--- config.mk ---
export PLATFORM = asap7
export DESIGN_NAME = fetch_queue_flat
export DESIGN_NICKNAME = d
export VERILOG_FILES = /design/src/rtl/fetch_queue_if.sv /design/src/rtl/fetch_queue.sv /design/src/flat_wrapper.sv
export SDC_FILE = /design/constraint.sdc
export NUM_CORES = 1
export LEC_CHECK = 0
export BUFFER_PORTS_ARGS = -buffer_cell BUFx3_ASAP7_75t_R
export CORE_MARGIN = 2
export CORE_UTILIZATION = 45
export CORNER = TC
export CTS_CLUSTER_DIAMETER = 25
export DETAILED_ROUTE_END_ITERATION = 12
export PLACE_DENSITY = 0.65
export SETUP_SLACK_MARGIN = 15.0
export SKIP_LAST_GASP = 1
export SLEW_MARGIN = 10
export SYNTH_ARGS = -nofsm -noshare
export SYNTH_HDL_FRONTEND = slang
export SYNTH_SLANG_ARGS = --single-unit
--- constraint.sdc ---
# times in ps, capacitances in fF
create_clock -name clk -period 720 [get_ports clk]
set_clock_uncertainty 20 [all_clocks]
set_input_delay 216 -clock clk [delete_from_list [all_inputs] [get_ports clk]]
set_output_delay 216 -clock clk [all_outputs]
set_load 3 [all_outputs]
--- src/rtl/fetch_queue_if.sv ---
// Fetch-queue signal bundle: instruction-memory request/response, PC-select
// control and the decode-side valid/ready handshake.
interface fetch_queue_if;
    logic        imem_req;
    logic [31:0] imem_addr;
    logic [31:0] imem_rdata;
    logic        redirect;
    logic [31:0] redirect_pc;
    logic        halt;
    logic        out_valid;
    logic        out_ready;
    logic [31:0] out_ins;
    logic [31:0] out_pc;
    logic [31:0] out_pcp4;
    logic [2:0]  count;

    modport master (
        output imem_req, imem_addr, out_valid, out_ins, out_pc, out_pcp4, count,
        input  imem_rdata, redirect, redirect_pc, halt, out_ready
    );

    modport slave (
        input  imem_req, imem_addr, out_valid, out_ins, out_pc, out_pcp4, count,
        output imem_rdata, redirect, redirect_pc, halt, out_ready
    );
endinterface

--- src/rtl/fetch_queue.sv ---
// Instruction-fetch front end: drives a 1-cycle imem, buffers returned words
// with their PC in a small FIFO, and flushes/restarts on redirect.
module fetch_queue #(
    parameter int          DEPTH = 2,
    parameter logic [31:0] ENTRY = 32'h0040_0000
) (
    input logic           clk,
    input logic           rst,
    fetch_queue_if.master fq
);
    localparam int PW = (DEPTH > 2) ? 2 : 1;

    typedef enum logic [1:0] {BOOT, RUN, HALT} state_e;

    state_e        state_q, state_d;
    logic [31:0]   pc_q, pc_d, ipc_q;
    logic          inflight_q;
    logic [2:0]    count_q, count_d;
    logic [PW-1:0] head_q, head_d, tail_q, tail_d;
    logic [31:0]   ins_mem [DEPTH];
    logic [31:0]   pc_mem  [DEPTH];
    logic          req, pop, push, nonempty, valid;
    int            occ;

    function automatic logic [PW-1:0] inc(input logic [PW-1:0] p);
        return (p == PW'(DEPTH - 1)) ? '0 : p + PW'(1);
    endfunction

    always_ff @(posedge clk or posedge rst) begin
        if (rst) state_q <= BOOT;
        else     state_q <= state_d;
    end

    always_comb begin
        state_d = state_q;
        case (state_q)
            BOOT:    state_d = RUN;
            RUN:     if (fq.halt && !fq.redirect) state_d = HALT;
            HALT:    if (fq.redirect || !fq.halt) state_d = RUN;
            default: state_d = BOOT;
        endcase
    end

    // Occupancy counts the outstanding response so a full FIFO never overflows.
    always_comb begin
        occ = int'(count_q) + int'(inflight_q) - int'(pop);
        req = (state_q == RUN) && !fq.halt && !fq.redirect && (occ < DEPTH);
    end

    always_comb begin
        nonempty = (count_q != 3'd0);
        valid    = nonempty && !fq.redirect;
        pop      = valid && fq.out_ready;
        push     = inflight_q && !fq.redirect;
        pc_d     = pc_q;
        count_d  = count_q + {2'b0, push} - {2'b0, pop};
        head_d   = pop  ? inc(head_q) : head_q;
        tail_d   = push ? inc(tail_q) : tail_q;
        if (req) pc_d = pc_q + 32'd4;
        if (fq.redirect) begin
            pc_d    = fq.redirect_pc & ~32'h3;
            count_d = '0;
            head_d  = '0;
            tail_d  = '0;
        end
    end

    always_ff @(posedge clk or posedge rst) begin
        if (rst) begin
            pc_q       <= ENTRY;
            ipc_q      <= '0;
            inflight_q <= 1'b0;
            count_q    <= '0;
            head_q     <= '0;
            tail_q     <= '0;
        end else begin
            pc_q       <= pc_d;
            inflight_q <= req;
            if (req) ipc_q <= pc_q;
            count_q    <= count_d;
            head_q     <= head_d;
            tail_q     <= tail_d;
        end
    end

    always_ff @(posedge clk) begin
        if (push) begin
            ins_mem[tail_q] <= fq.imem_rdata;
            pc_mem[tail_q]  <= ipc_q;
        end
    end

    assign fq.imem_req  = req;
    assign fq.imem_addr = pc_q;
    assign fq.out_valid = valid;
    assign fq.out_ins   = nonempty ? ins_mem[head_q] : 32'd0;
    assign fq.out_pc    = nonempty ? pc_mem[head_q] : 32'd0;
    assign fq.out_pcp4  = nonempty ? pc_mem[head_q] + 32'd4 : 32'd0;
    assign fq.count     = count_q;
endmodule
--- src/flat_wrapper.sv ---
// flat-port wrapper written by rule: the top's interface ports become plain ports
module fetch_queue_flat 
#(
    parameter int          DEPTH = 2,
    parameter logic [31:0] ENTRY = 32'h0040_0000
)
  (clk, rst, fq_imem_req, fq_imem_addr, fq_out_valid, fq_out_ins, fq_out_pc, fq_out_pcp4, fq_count, fq_imem_rdata, fq_redirect, fq_redirect_pc, fq_halt, fq_out_ready);
  fetch_queue_if fq_i ();
  input logic clk;
  input logic rst;
  output wire logic [$bits(fq_i.imem_req)-1:0] fq_imem_req;
  output wire logic [$bits(fq_i.imem_addr)-1:0] fq_imem_addr;
  output wire logic [$bits(fq_i.out_valid)-1:0] fq_out_valid;
  output wire logic [$bits(fq_i.out_ins)-1:0] fq_out_ins;
  output wire logic [$bits(fq_i.out_pc)-1:0] fq_out_pc;
  output wire logic [$bits(fq_i.out_pcp4)-1:0] fq_out_pcp4;
  output wire logic [$bits(fq_i.count)-1:0] fq_count;
  input wire logic [$bits(fq_i.imem_rdata)-1:0] fq_imem_rdata;
  input wire logic [$bits(fq_i.redirect)-1:0] fq_redirect;
  input wire logic [$bits(fq_i.redirect_pc)-1:0] fq_redirect_pc;
  input wire logic [$bits(fq_i.halt)-1:0] fq_halt;
  input wire logic [$bits(fq_i.out_ready)-1:0] fq_out_ready;
  assign fq_imem_req = fq_i.imem_req;
  assign fq_imem_addr = fq_i.imem_addr;
  assign fq_out_valid = fq_i.out_valid;
  assign fq_out_ins = fq_i.out_ins;
  assign fq_out_pc = fq_i.out_pc;
  assign fq_out_pcp4 = fq_i.out_pcp4;
  assign fq_count = fq_i.count;
  assign fq_i.imem_rdata = fq_imem_rdata;
  assign fq_i.redirect = fq_redirect;
  assign fq_i.redirect_pc = fq_redirect_pc;
  assign fq_i.halt = fq_halt;
  assign fq_i.out_ready = fq_out_ready;
  fetch_queue #(.DEPTH(DEPTH), .ENTRY(ENTRY)) u_core (.clk(clk), .rst(rst), .fq(fq_i));
endmodule
==> results of run 1 <==
-- layer usage --
metal	vias to the layer above	wire length, µm	global-route usage, %
M2	5679	1420	20.5
M3	595	1520	15.4
M7	-	0	0
M1	4172	-	-
M5	2	164	2.63
M6	0	0	0
M4	147	362	3.10
-- Yosys cell counts (all sizes together) --
cell	n	area share, %
MAJ	1	0.089
AND5	3	0.24
OR4	12	0.83
OR2	10	0.60
AOI211	3	0.36
DFFASRHQN	68	18
XNOR2	20	2.2
OA211	36	2.9
NOR3	6	0.65
AND4	10	0.69
TIELO	1	0.030
OAI21	12	0.95
AO32	15	1.2
INV	87	2.6
DFFHQN	124	25
XOR2	6	0.65
AO221	6	0.60
TIEHI	1	0.030
OR3	27	1.6
OR5	7	0.56
AOI21	67	5.3
AO21	130	7.7
OA31	3	0.45
AO222	1	0.12
NOR2	84	5.0
AND2	100	6.0
AND3	70	4.2
AO31	2	0.32
NAND2	78	4.7
BUF	85	4.2
OA21	43	3.0
FA	1	0.14
-- final cells by class --
class | instances | area share, %
multi-input cells | 753 | 43.0
clock inverters | 8 | 0.667
clock buffers | 24 | 2.89
tie cells | 74 | 1.85
inverters | 87 | 2.19
well taps | 132 | 2.20
repair buffers | 229 | 11.8
flip-flops and latches | 192 | 35.4
-- power groups by stage --
| stage | Sequential, mW | Combinational [mW] | Clock (mW) |
|---|---|---|---|
| 2_1_floorplan | 0.632 | 0.798 | 0 |
| 3_3_place_gp | 0.651 | 1.07 | 0 |
| 3_5_place_dp | 0.653 | 1.07 | 0 |
| 4_1_cts | 0.642 | 1.09 | 0.276 |
| 5_1_grt | 0.651 | 1.14 | 0.284 |
| 6_report | 0.642 | 1.08 | 0.273 |
-- worst max path at each step --
stage | start | endpoint | slack, ps | depth (start not counted)
finish | u_core.head_q | fq_out_pcp4[20] | 19 | 9
global route | u_core.head_q | fq_out_pcp4[20] | 6 | 9
CTS | u_core.head_q | fq_out_pcp4[25] | 18 | 8
detailed placement | fq_redirect | fq_imem_req | 72 | 7
global placement | fq_redirect | fq_imem_req | 72 | 7
floorplan | fq_redirect | fq_imem_req | 65 | 8
-- state kept, by name, indices dropped and copies added (netlist names) --
| name | flops |
|---|---|
| u_core.fq.imem_addr | 30 |
| u_core.pc_mem | 60 |
| u_core.fq.count | 3 |
| u_core.head_q | 1 |
| u_core.ipc_q | 30 |
| u_core.inflight_q | 1 |
| u_core.ins_mem | 64 |
| u_core.tail_q | 1 |
| u_core.state_q | 2 |
-- cells by family (layout without fill, tap and decap cells) --
kind of cell	after synthesis	after routing	share of synthesized area (%)
other cells	2	74	0.0595
xor+xnor	26	26	2.84
fa+ha+maj	2	2	0.228
simple gates	407	407	25.0
buf+inv	172	348	6.85
flops	192	192	42.2
compound gates	318	318	22.9
-- through the flow --
step	cells	setup slack, ps	utilization, %	total power, mW
2_1_floorplan	1191	65.3	-	1.43
3_3_place_gp	1452	71.8	52.0	1.72
3_5_place_dp	1452	71.8	52.0	1.72
4_1_cts	1491	18.1	54.3	2.00
5_1_grt	1499	6.26	54.6	2.08
6_report	1499	19.2	54.6	2.00
-- what timing repair did --
| item | CTS | global route |
|---|---|---|
| gates resized for setup | 8 | 9 |
| hold buffers | 0 | 0 |
| hold endpoints to repair | 0 | 0 |
| gates cloned | 2 | 2 |
| pin swaps | 3 | 5 |
| setup buffers | 5 | 6 |
| setup endpoints to repair | 17 | 7 |
-- critical path: stages (launching register included) --
cell and delay [ps]:
DFFASRHQNx1 80, BUFx4 45, OR4x1 35, OA31x2 28, OR4x2 53, BUFx6f 24, OR4x1 39, XOR2x2 34
AND2x2 19, BUFx3 21
==> impl_metrics.csv, run 1 <==
group,metric,value,unit
global_routing,grt_start_max_net_pins,70,
timing,maxSlewViolCount,0,
global_routing,grt_pass1_wl,5.29,mm
drt,drt-initial-drc-count,248,
final_layout,syn2layout_area_growth,19.0,%
power,pwr-share-clk,13.7,%
timing,holdWs,31.3,ps
clock_network,clk_latency,87,ps
worst_hold_path,min_from,"u_core.pc_mem[0][20]",
clock_network,cts_made_buffers,17,
worst_hold_path,holdPathEnd,"u_core.pc_mem[0][20]",
critical_path,timing.rr.end,"u_core.fq.count[2]",
final_layout,area.sequential,61.9,µm²
global_routing,grt_pass1_vias,9531,
status,status,"completed",
critical_path,reg2reg_slack,225,ps
synthesis,synth-seq-cells,192,
worst_hold_path,whs_path_depth,1,
power,intPower,1.23,mW
clock_network,clkTransAtPathRegs,18,ps
clock_network,htree_levels,4,
drt,routed_wl,3.47,mm
final_layout,multiInputGateArea,75.1,µm²
drt,routedWlPerCell,2.32,µm
place,port-buffer-count,193,
clock_network,cts_buffer_depth,2,
floorplanning,ioPinCount,202,
floorplanning,die-area,487,µm²
place,dpl.hpwl,2.54,mm
final_layout,layout_common_cells,"BUFx3, AO21x1, DFFHQNx1, AND2x2, INVx1",
final_layout,layout_commonest_cell,"BUFx3",
global_routing,grt_usage,8.47,%
drt,drc,0,
synthesis,synth_cells,1119,
floorplanning,placeableCoreArea,320,µm²
timing,clock.fmax,1430,MHz
synthesis,ys_types,36,
final_layout,stdcell_area,175,µm²
critical_path,required,484,ps
critical_path,cp_max_fo,6,
critical_path,ff2ff_path_depth,10,
timing,worstMarginPinSlew,222,ps
synthesis,ys_seq_area_share,42.2,%
timing,period_share,97.3,%
global_routing,grt_overflow,0,
final_layout,fillers,1784,
power,p_sw,0.766,mW
drt,postRouteAntennaNets,0,
critical_path,crit_arrival,465,ps
power,cellLeakagePower,148,nW
critical_path,startpoint_type,"register",
final_layout,layout-drive-gt1-share,36.2,%
power,swShare,38.4,%
clock_network,cts_tree,"built",
power,ir_drop,2710,µV
timing,finalCriticalPeriod,701,ps
place,place_area,167,µm²
synthesis,ys_warn_count,1,
critical_path,endpoint_kind,"primary output",
power,power_density,11400,nW/µm²
timing,setup_tns,0,ps
final_layout,fin_nets,1424,
clock_network,root_buffer,"BUFx4",
critical_path,worstSetupPathType,"register to primary output",
floorplanning,fp-row-count,66,
timing,setup_viol,0,
clock_network,clock-sinks,192,
flow_run,cap_violations,0,
power,seq_power_share,32.2,%
drt,drt_pre_antenna_iters,4,
synthesis,syn_avg_cell_area,0.131,µm²
final_layout,diodes,0,
floorplanning,die_y,22.1,µm
timing,relSlewSlack,30.7,%
timing,hold_viol,0,
power,combPwrFrac,54.2,%
critical_path,regToRegStartpoint,"u_core.fq.count[1]",
floorplanning,fp.dieW,22.1,µm
synthesis,syn_area,147,µm²
drt,routed_via_density,7.07,
drt,num_vias,10600,
place,gp_congestion,0.565,
worst_hold_path,hold_class,"register to register",
timing,rsz0062_at_grt,"true",
floorplanning,initial_core_util,45.9,%
Note: power is estimated with default switching activity, not from simulation.
==> run 2, diff against run 1 <==
Settings changed: CORE_ASPECT_RATIO set to 1.4.
==> run 2 against run 1 <==
Critical path depth is the same; total power shrank 0.51%; clock power shrank 8.1%; clock-buffer cell count grew 2; combinational power is essentially flat; sequential power shrank 0.8%.
==> impl_metrics.csv, run 2 (synthesis gave the netlist of run 1 again) <==
group,metric,value,unit
drt,routed_via_density,7.01,
place,gp_congestion,0.547,
clock_network,clk_latency,87,ps
drt,drc,0,
power,ir_drop,4290,µV
final_layout,instances_no_fill,1522,
final_layout,largest_register_ffs,64,
power,combPwrFrac,55.3,%
power,power_density,11400,nW/µm²
global_routing,top_usage_layer,"M2",
global_routing,grt_pass1_vias,9558,
drt,postRouteAntennaNets,0,
final_layout,syn2layout_area_growth,18.8,%
power,swShare,38.7,%
place,dpl.hpwl,2.59,mm
power,intPower,1.22,mW
clock_network,cts_tree,"built",
critical_path,required,484,ps
clock_network,clkTransAtPathRegs,18,ps
floorplanning,die-area,489,µm²
floorplanning,die_y,25.4,µm
drt,num_vias,10700,
clock_network,cts_buffer_depth,2,
global_routing,grtUsagem3,17.1,%
final_layout,layout_commonest_cell,"BUFx3",
final_layout,diodes,0,
global_routing,m4_usage,3.90,%
timing,rsz0062_at_grt,"true",
critical_path,endpoint_kind,"primary output",
global_routing,m2_usage,19.4,%
final_layout,multiInputGateArea,75.1,µm²
flow_run,cap_violations,0,
global_routing,grt_overflow,0,
timing,worstMarginPinSlew,227,ps
place,dpl.cell_count,1476,
global_routing,grt_usage,8.63,%
clock_network,root_buffer,"BUFx4",
critical_path,crit_arrival,456,ps
timing,maxSlewViolCount,0,
timing,period_share,96.1,%
drt,drt-initial-drc-count,304,
floorplanning,ioPinCount,202,
critical_path,cp_max_fo,7,
timing,finalCriticalPeriod,692,ps
floorplanning,initial_core_util,46.0,%
floorplanning,fp-row-count,78,
final_layout,area.sequential,61.9,µm²
global_routing,grt_start_max_net_pins,70,
clock_network,htree_levels,4,
drt,routed_wl,3.55,mm
final_layout,top_register,"u_core.ins_mem",
status,status,"completed",
global_routing,grt_pass1_wl,5.38,mm
drt,routedWlPerCell,2.33,µm
power,cellLeakagePower,147,nW
clock_network,cts_hold_buf,0,
final_layout,layout-drive-gt1-share,36.1,%
place,port-buffer-count,193,
final_layout,fillers,1744,
critical_path,startpoint_type,"register",
timing,clock.fmax,1450,MHz
final_layout,reg_top3,"u_core.ins_mem x64, u_core.pc_mem x60",
worst_hold_path,hold_class,"register to register",
clock_network,cts_made_buffers,17,
timing,setup_tns,0,ps
drt,drt_pre_antenna_iters,4,
timing,relSlewSlack,28.9,%
power,pwr-share-clk,12.6,%
power,seq_power_share,32.1,%
timing,hold_viol,0,
final_layout,layout_common_cells,"BUFx3, AO21x1, DFFHQNx1, AND2x2, INVx1",
timing,setup_viol,0,
floorplanning,fp.dieW,19.3,µm
clock_network,clock-sinks,192,
power,p_sw,0.769,mW
power,total_power,1.99,mW
critical_path,worstSetupPathType,"register to primary output",
floorplanning,placeableCoreArea,320,µm²
final_layout,fin_nets,1423,
==> run 2: cell types whose count changed in the layout (fill, tap and decap cells not counted), moves of 2 or more <==
cell | before | now
BUFx4 | 4 | 1
BUFx3 | 220 | 218
BUFx24 | 3 | 0
BUFx6f | 2 | 7
INVx4 | 0 | 3
BUFx8 | 0 | 3
==> run 2: critical path: stages, from the launching register on <==
cell	delay, ps
DFFASRHQNx1	61
BUFx6f	27
BUFx12f	19
OR4x1	32
OA31x2	33
OR4x2	58
OR3x2	54
OR3x1	34
AO21x1	23
BUFx3	23
==> run 2: power by group through the flow <==
| stage | sequential, mW | clock, mW | combinational, mW |
|---|---|---|---|
| 2_1_floorplan | 0.632 | 0 | 0.798 |
| 3_3_place_gp | 0.647 | 0 | 1.08 |
| 3_5_place_dp | 0.649 | 0 | 1.08 |
| 4_1_cts | 0.638 | 0.253 | 1.10 |
| 5_1_grt | 0.646 | 0.263 | 1.15 |
| 6_report | 0.637 | 0.251 | 1.10 |
==> run 2: what timing repair did <==
item	CTS	global route
cloned	3	0
pin swaps	3	7
resized for setup	7	9
endpoints found under the setup margin	12	6
endpoints found under the hold margin	0	0
setup buffers	4	7
==> run 2: path summary, 6_finish.rpt <==
kind / startpoint / to / slack [ps] / cells past startpoint
worst max-delay path: u_core.head_q / fq_out_pcp4[31] / 28 / 9
worst min-delay path: u_core.pc_mem[0][16] / u_core.pc_mem[0][16] / 32 / 1
worst max register to register: u_core.fq.count[1] / u_core.fq.count[2] / 269 / 9
worst min register to register: u_core.pc_mem[0][16] / u_core.pc_mem[0][16] / 32 / 1
max in group asynchronous: rst / u_core.ipc_q[30] / 406 / 3
min in group asynchronous: rst / u_core.fq.imem_addr[11] / 138 / 2
==> run 2: stage by stage <==
stage / hold slack [ps] / instance area [µm²] / setup WS [ps] / utilization, %
final: 31.6 / 175 / 28.4 / 54.6
after global routing: 32.7 / 175 / 13.1 / 54.6
after CTS: 32.0 / 174 / 15.6 / 54.3
after detailed placement: 32.0 / 167 / 77.5 / 52.4
after global placement: 31.4 / 167 / 77.8 / 52.4
after floorplan: 30.2 / 150 / 65.3 / -
==> run 2: routing by layer <==
layer,routed length [µm],part of all wire (%)
M4,386,11
M2,1370,39
M7,0,0
M6,0,0
M3,1720,48
M5,79,2.2
==> run 2: area by class of cell <==
class	instances	share of cell area (%)
clock buffers	26	2.71
clock inverters	6	0.292
inverters	87	2.21
multi-input cells	753	43.0
flip-flops and latches	192	35.5
well taps	156	2.61
tie cells	74	1.85
repair buffers	228	11.8
==> run 3, diff against run 2 <==
Settings changed: PLACE_DENSITY 0.65 to 0.67.
Clock period 720 ps to 555 ps, I/O delays scaled along.
==> run 3 against run 2 <==
The flow now finishes with violations (setup timing); highest routed layer unchanged; register-to-register slack worse by 110 ps; first-iteration DRC count down 6.9%; critical path depth is the same; worst hold slack worse by 0.094 ps; clock-buffer cell count is 1 higher; sequential power rose by 30%; die area unchanged; sequential share of layout area fell by 1.3 points; total power is 37% higher; design area rose by 3.7%.
==> impl_metrics.csv, run 3 (synthesis gave the netlist of run 1 again) <==
group,metric,value,unit
final_layout,layout_commonest_cell,"BUFx3",
status,status,"finished, violations left",
clock_network,clk_latency,87,ps
clock_network,clkTransAtPathRegs,18,ps
clock_network,clock-sinks,192,
timing,setup_viol,27,
worst_hold_path,hold_class,"register to register",
final_layout,largest_register_ffs,64,
global_routing,grt_pass1_wl,5.38,mm
global_routing,grt_start_max_net_pins,70,
clock_network,cts_hold_buf,0,
timing,worstMarginPinSlew,178,ps
final_layout,instances_no_fill,1559,
drt,wl_m2,1.38,mm
status,violations,"setup timing",
drt,wl_m4,355,µm
final_layout,fin_util,56.7,%
timing,hold_viol,0,
final_layout,diodes,0,
power,power_density,15100,nW/µm²
place,gp_congestion,0.546,
global_routing,grt_pass1_vias,9856,
floorplanning,die-area,489,µm²
drt,postRouteAntennaNets,0,
critical_path,cpLargestDelayFamily,"simple AND/OR/NAND/NOR gates",
global_routing,grt_overflow,0,
timing,period_share,114,%
final_layout,layout-drive-gt1-share,38.2,%
timing,setup_tns,-1289,ps
critical_path,path_cells,"BUFx6f > BUFx12f > OR4x1 > OA31x2 > OR4x1 > OR3x2 > OR3x1 > AO21x1 > BUFx3",
clock_network,cts_made_buffers,17,
floorplanning,initial_core_util,46.0,%
final_layout,layout_common_cells,"BUFx3, AO21x1, DFFHQNx1, AND2x2, INVx1",
place,post-place-ws,1.70,ps
drt,num_vias,10800,
floorplanning,die_y,25.4,µm
power,cellLeakagePower,158,nW
critical_path,cpMostUsedCell,"OR4x1",
floorplanning,placeableCoreArea,320,µm²
critical_path,worstSetupPathType,"register to primary output",
clock_network,cts_tree,"built",
drt,drt-initial-drc-count,283,
flow_run,cap_violations,0,
drt,dr_wl_m3,1.70,mm
critical_path,cp_max_fo,7,
clock_network,root_buffer,"BUFx4",
place,dpl.hpwl,2.64,mm
power,ir_drop,6030,µV
floorplanning,fp-row-count,78,
critical_path,crit_arrival,444,ps
critical_path,cp_slowest_cell,"DFFASRHQNx1",
drt,drt_pre_antenna_iters,4,
drt,routed_via_density,6.91,
timing,setup_ws,-75.1,ps
final_layout,syn2layout_area_growth,23.2,%
timing,holdWs,31.5,ps
final_layout,fillers,1776,
timing,finalCriticalPeriod,630,ps
timing,clock.fmax,1590,MHz
drt,drc,0,
timing,relSlewSlack,44.2,%
clock_network,cts_buffer_depth,2,
final_layout,top_register,"u_core.ins_mem",
critical_path,endpoint_kind,"primary output",
clock_network,htree_levels,4,
final_layout,reg_top3,"u_core.ins_mem x64, u_core.pc_mem x60",
place,dpl.cell_count,1504,
timing,maxSlewViolCount,0,
drt,routedWlPerCell,2.26,µm
critical_path,max_stage_delay,61,ps
floorplanning,fp.dieW,19.3,µm
critical_path,path_buf_inv,3,
critical_path,required,369,ps
critical_path,startpoint_type,"register",
floorplanning,ioPinCount,202,
global_routing,grt_usage,8.56,%
timing,rsz0062_at_grt,"true",
place,port-buffer-count,193,
drt,routed_wl,3.52,mm
final_layout,fin_nets,1460,
run 3: power breakdown:
part / internal [mW] / switching (mW)
clock network: 0.189 / 0.150
logic: 0.822 / 0.741
registers: 0.683 / 0.142
run 3: per-layer routing:
metal | GRT usage [%] | share of wire [%] | up-vias
M3 | 17.1 | 48 | 507
M4 | 3.70 | 10 | 92
M7 | 0 | 0 | -
M5 | 2.11 | 2.7 | 0
M1 | - | - | 4244
M2 | 19.0 | 39 | 5924
M6 | 0 | 0 | 0
run 3: worst paths after layout:
| path | slack, ps | cells after the start | from | endpoint |
|---|---|---|---|---|
| min reg2reg | 32 | 1 | u_core.pc_mem[0][30] | u_core.pc_mem[0][30] |
| max in group asynchronous | 306 | 3 | rst | u_core.fq.count[2] |
| min | 32 | 1 | u_core.pc_mem[0][30] | u_core.pc_mem[0][30] |
| max | -75 | 9 | u_core.head_q | fq_out_pcp4[31] |
| max reg2reg | 157 | 10 | u_core.fq.count[1] | u_core.fq.count[2] |
| min in group asynchronous | 88 | 2 | rst | u_core.fq.imem_addr[12] |
run 3: cell type report:
| cell class | count | area, µm² | share of cell area (%) |
|---|---|---|---|
| Sequential cell | 192 | 61.9 | 34.2 |
| Timing Repair Buffer | 265 | 25.4 | 14.0 |
| Inverter | 87 | 3.85 | 2.13 |
| Clock inverter | 5 | 0.700 | 0.387 |
| Tap cell | 156 | 4.55 | 2.51 |
| Multi-Input combinational cell | 753 | 76.3 | 42.2 |
| Clock buffer | 27 | 5.00 | 2.76 |
| Tie cell | 74 | 3.24 | 1.79 |
run 3: what timing repair did:
item                                    CTS  global route
gates resized for setup                  39            15
cloned                                    2             1
endpoints found under the setup margin   66            61
setup buffers                            16             5
pin swaps                                23            18
endpoints found under the hold margin     0             0
run 3: stage by stage:
stage,total power [mW],cell area [µm²]
6_report,2.73,181
3_3_place_gp,2.28,170
2_1_floorplan,1.85,150
5_1_grt,2.83,181
3_5_place_dp,2.29,170
4_1_cts,2.72,180
run 3: worst reg2reg max path, stage by stage, from the launching register on:
cell and delay (ps):
DFFASRHQNx1 64, INVx1 16, OR3x2 51, BUFx3 41, AND2x2 31, XNOR2x2 28
AND2x2 22, FAx1 23, XNOR2x2 41, XNOR2x2 28, AND2x2 19
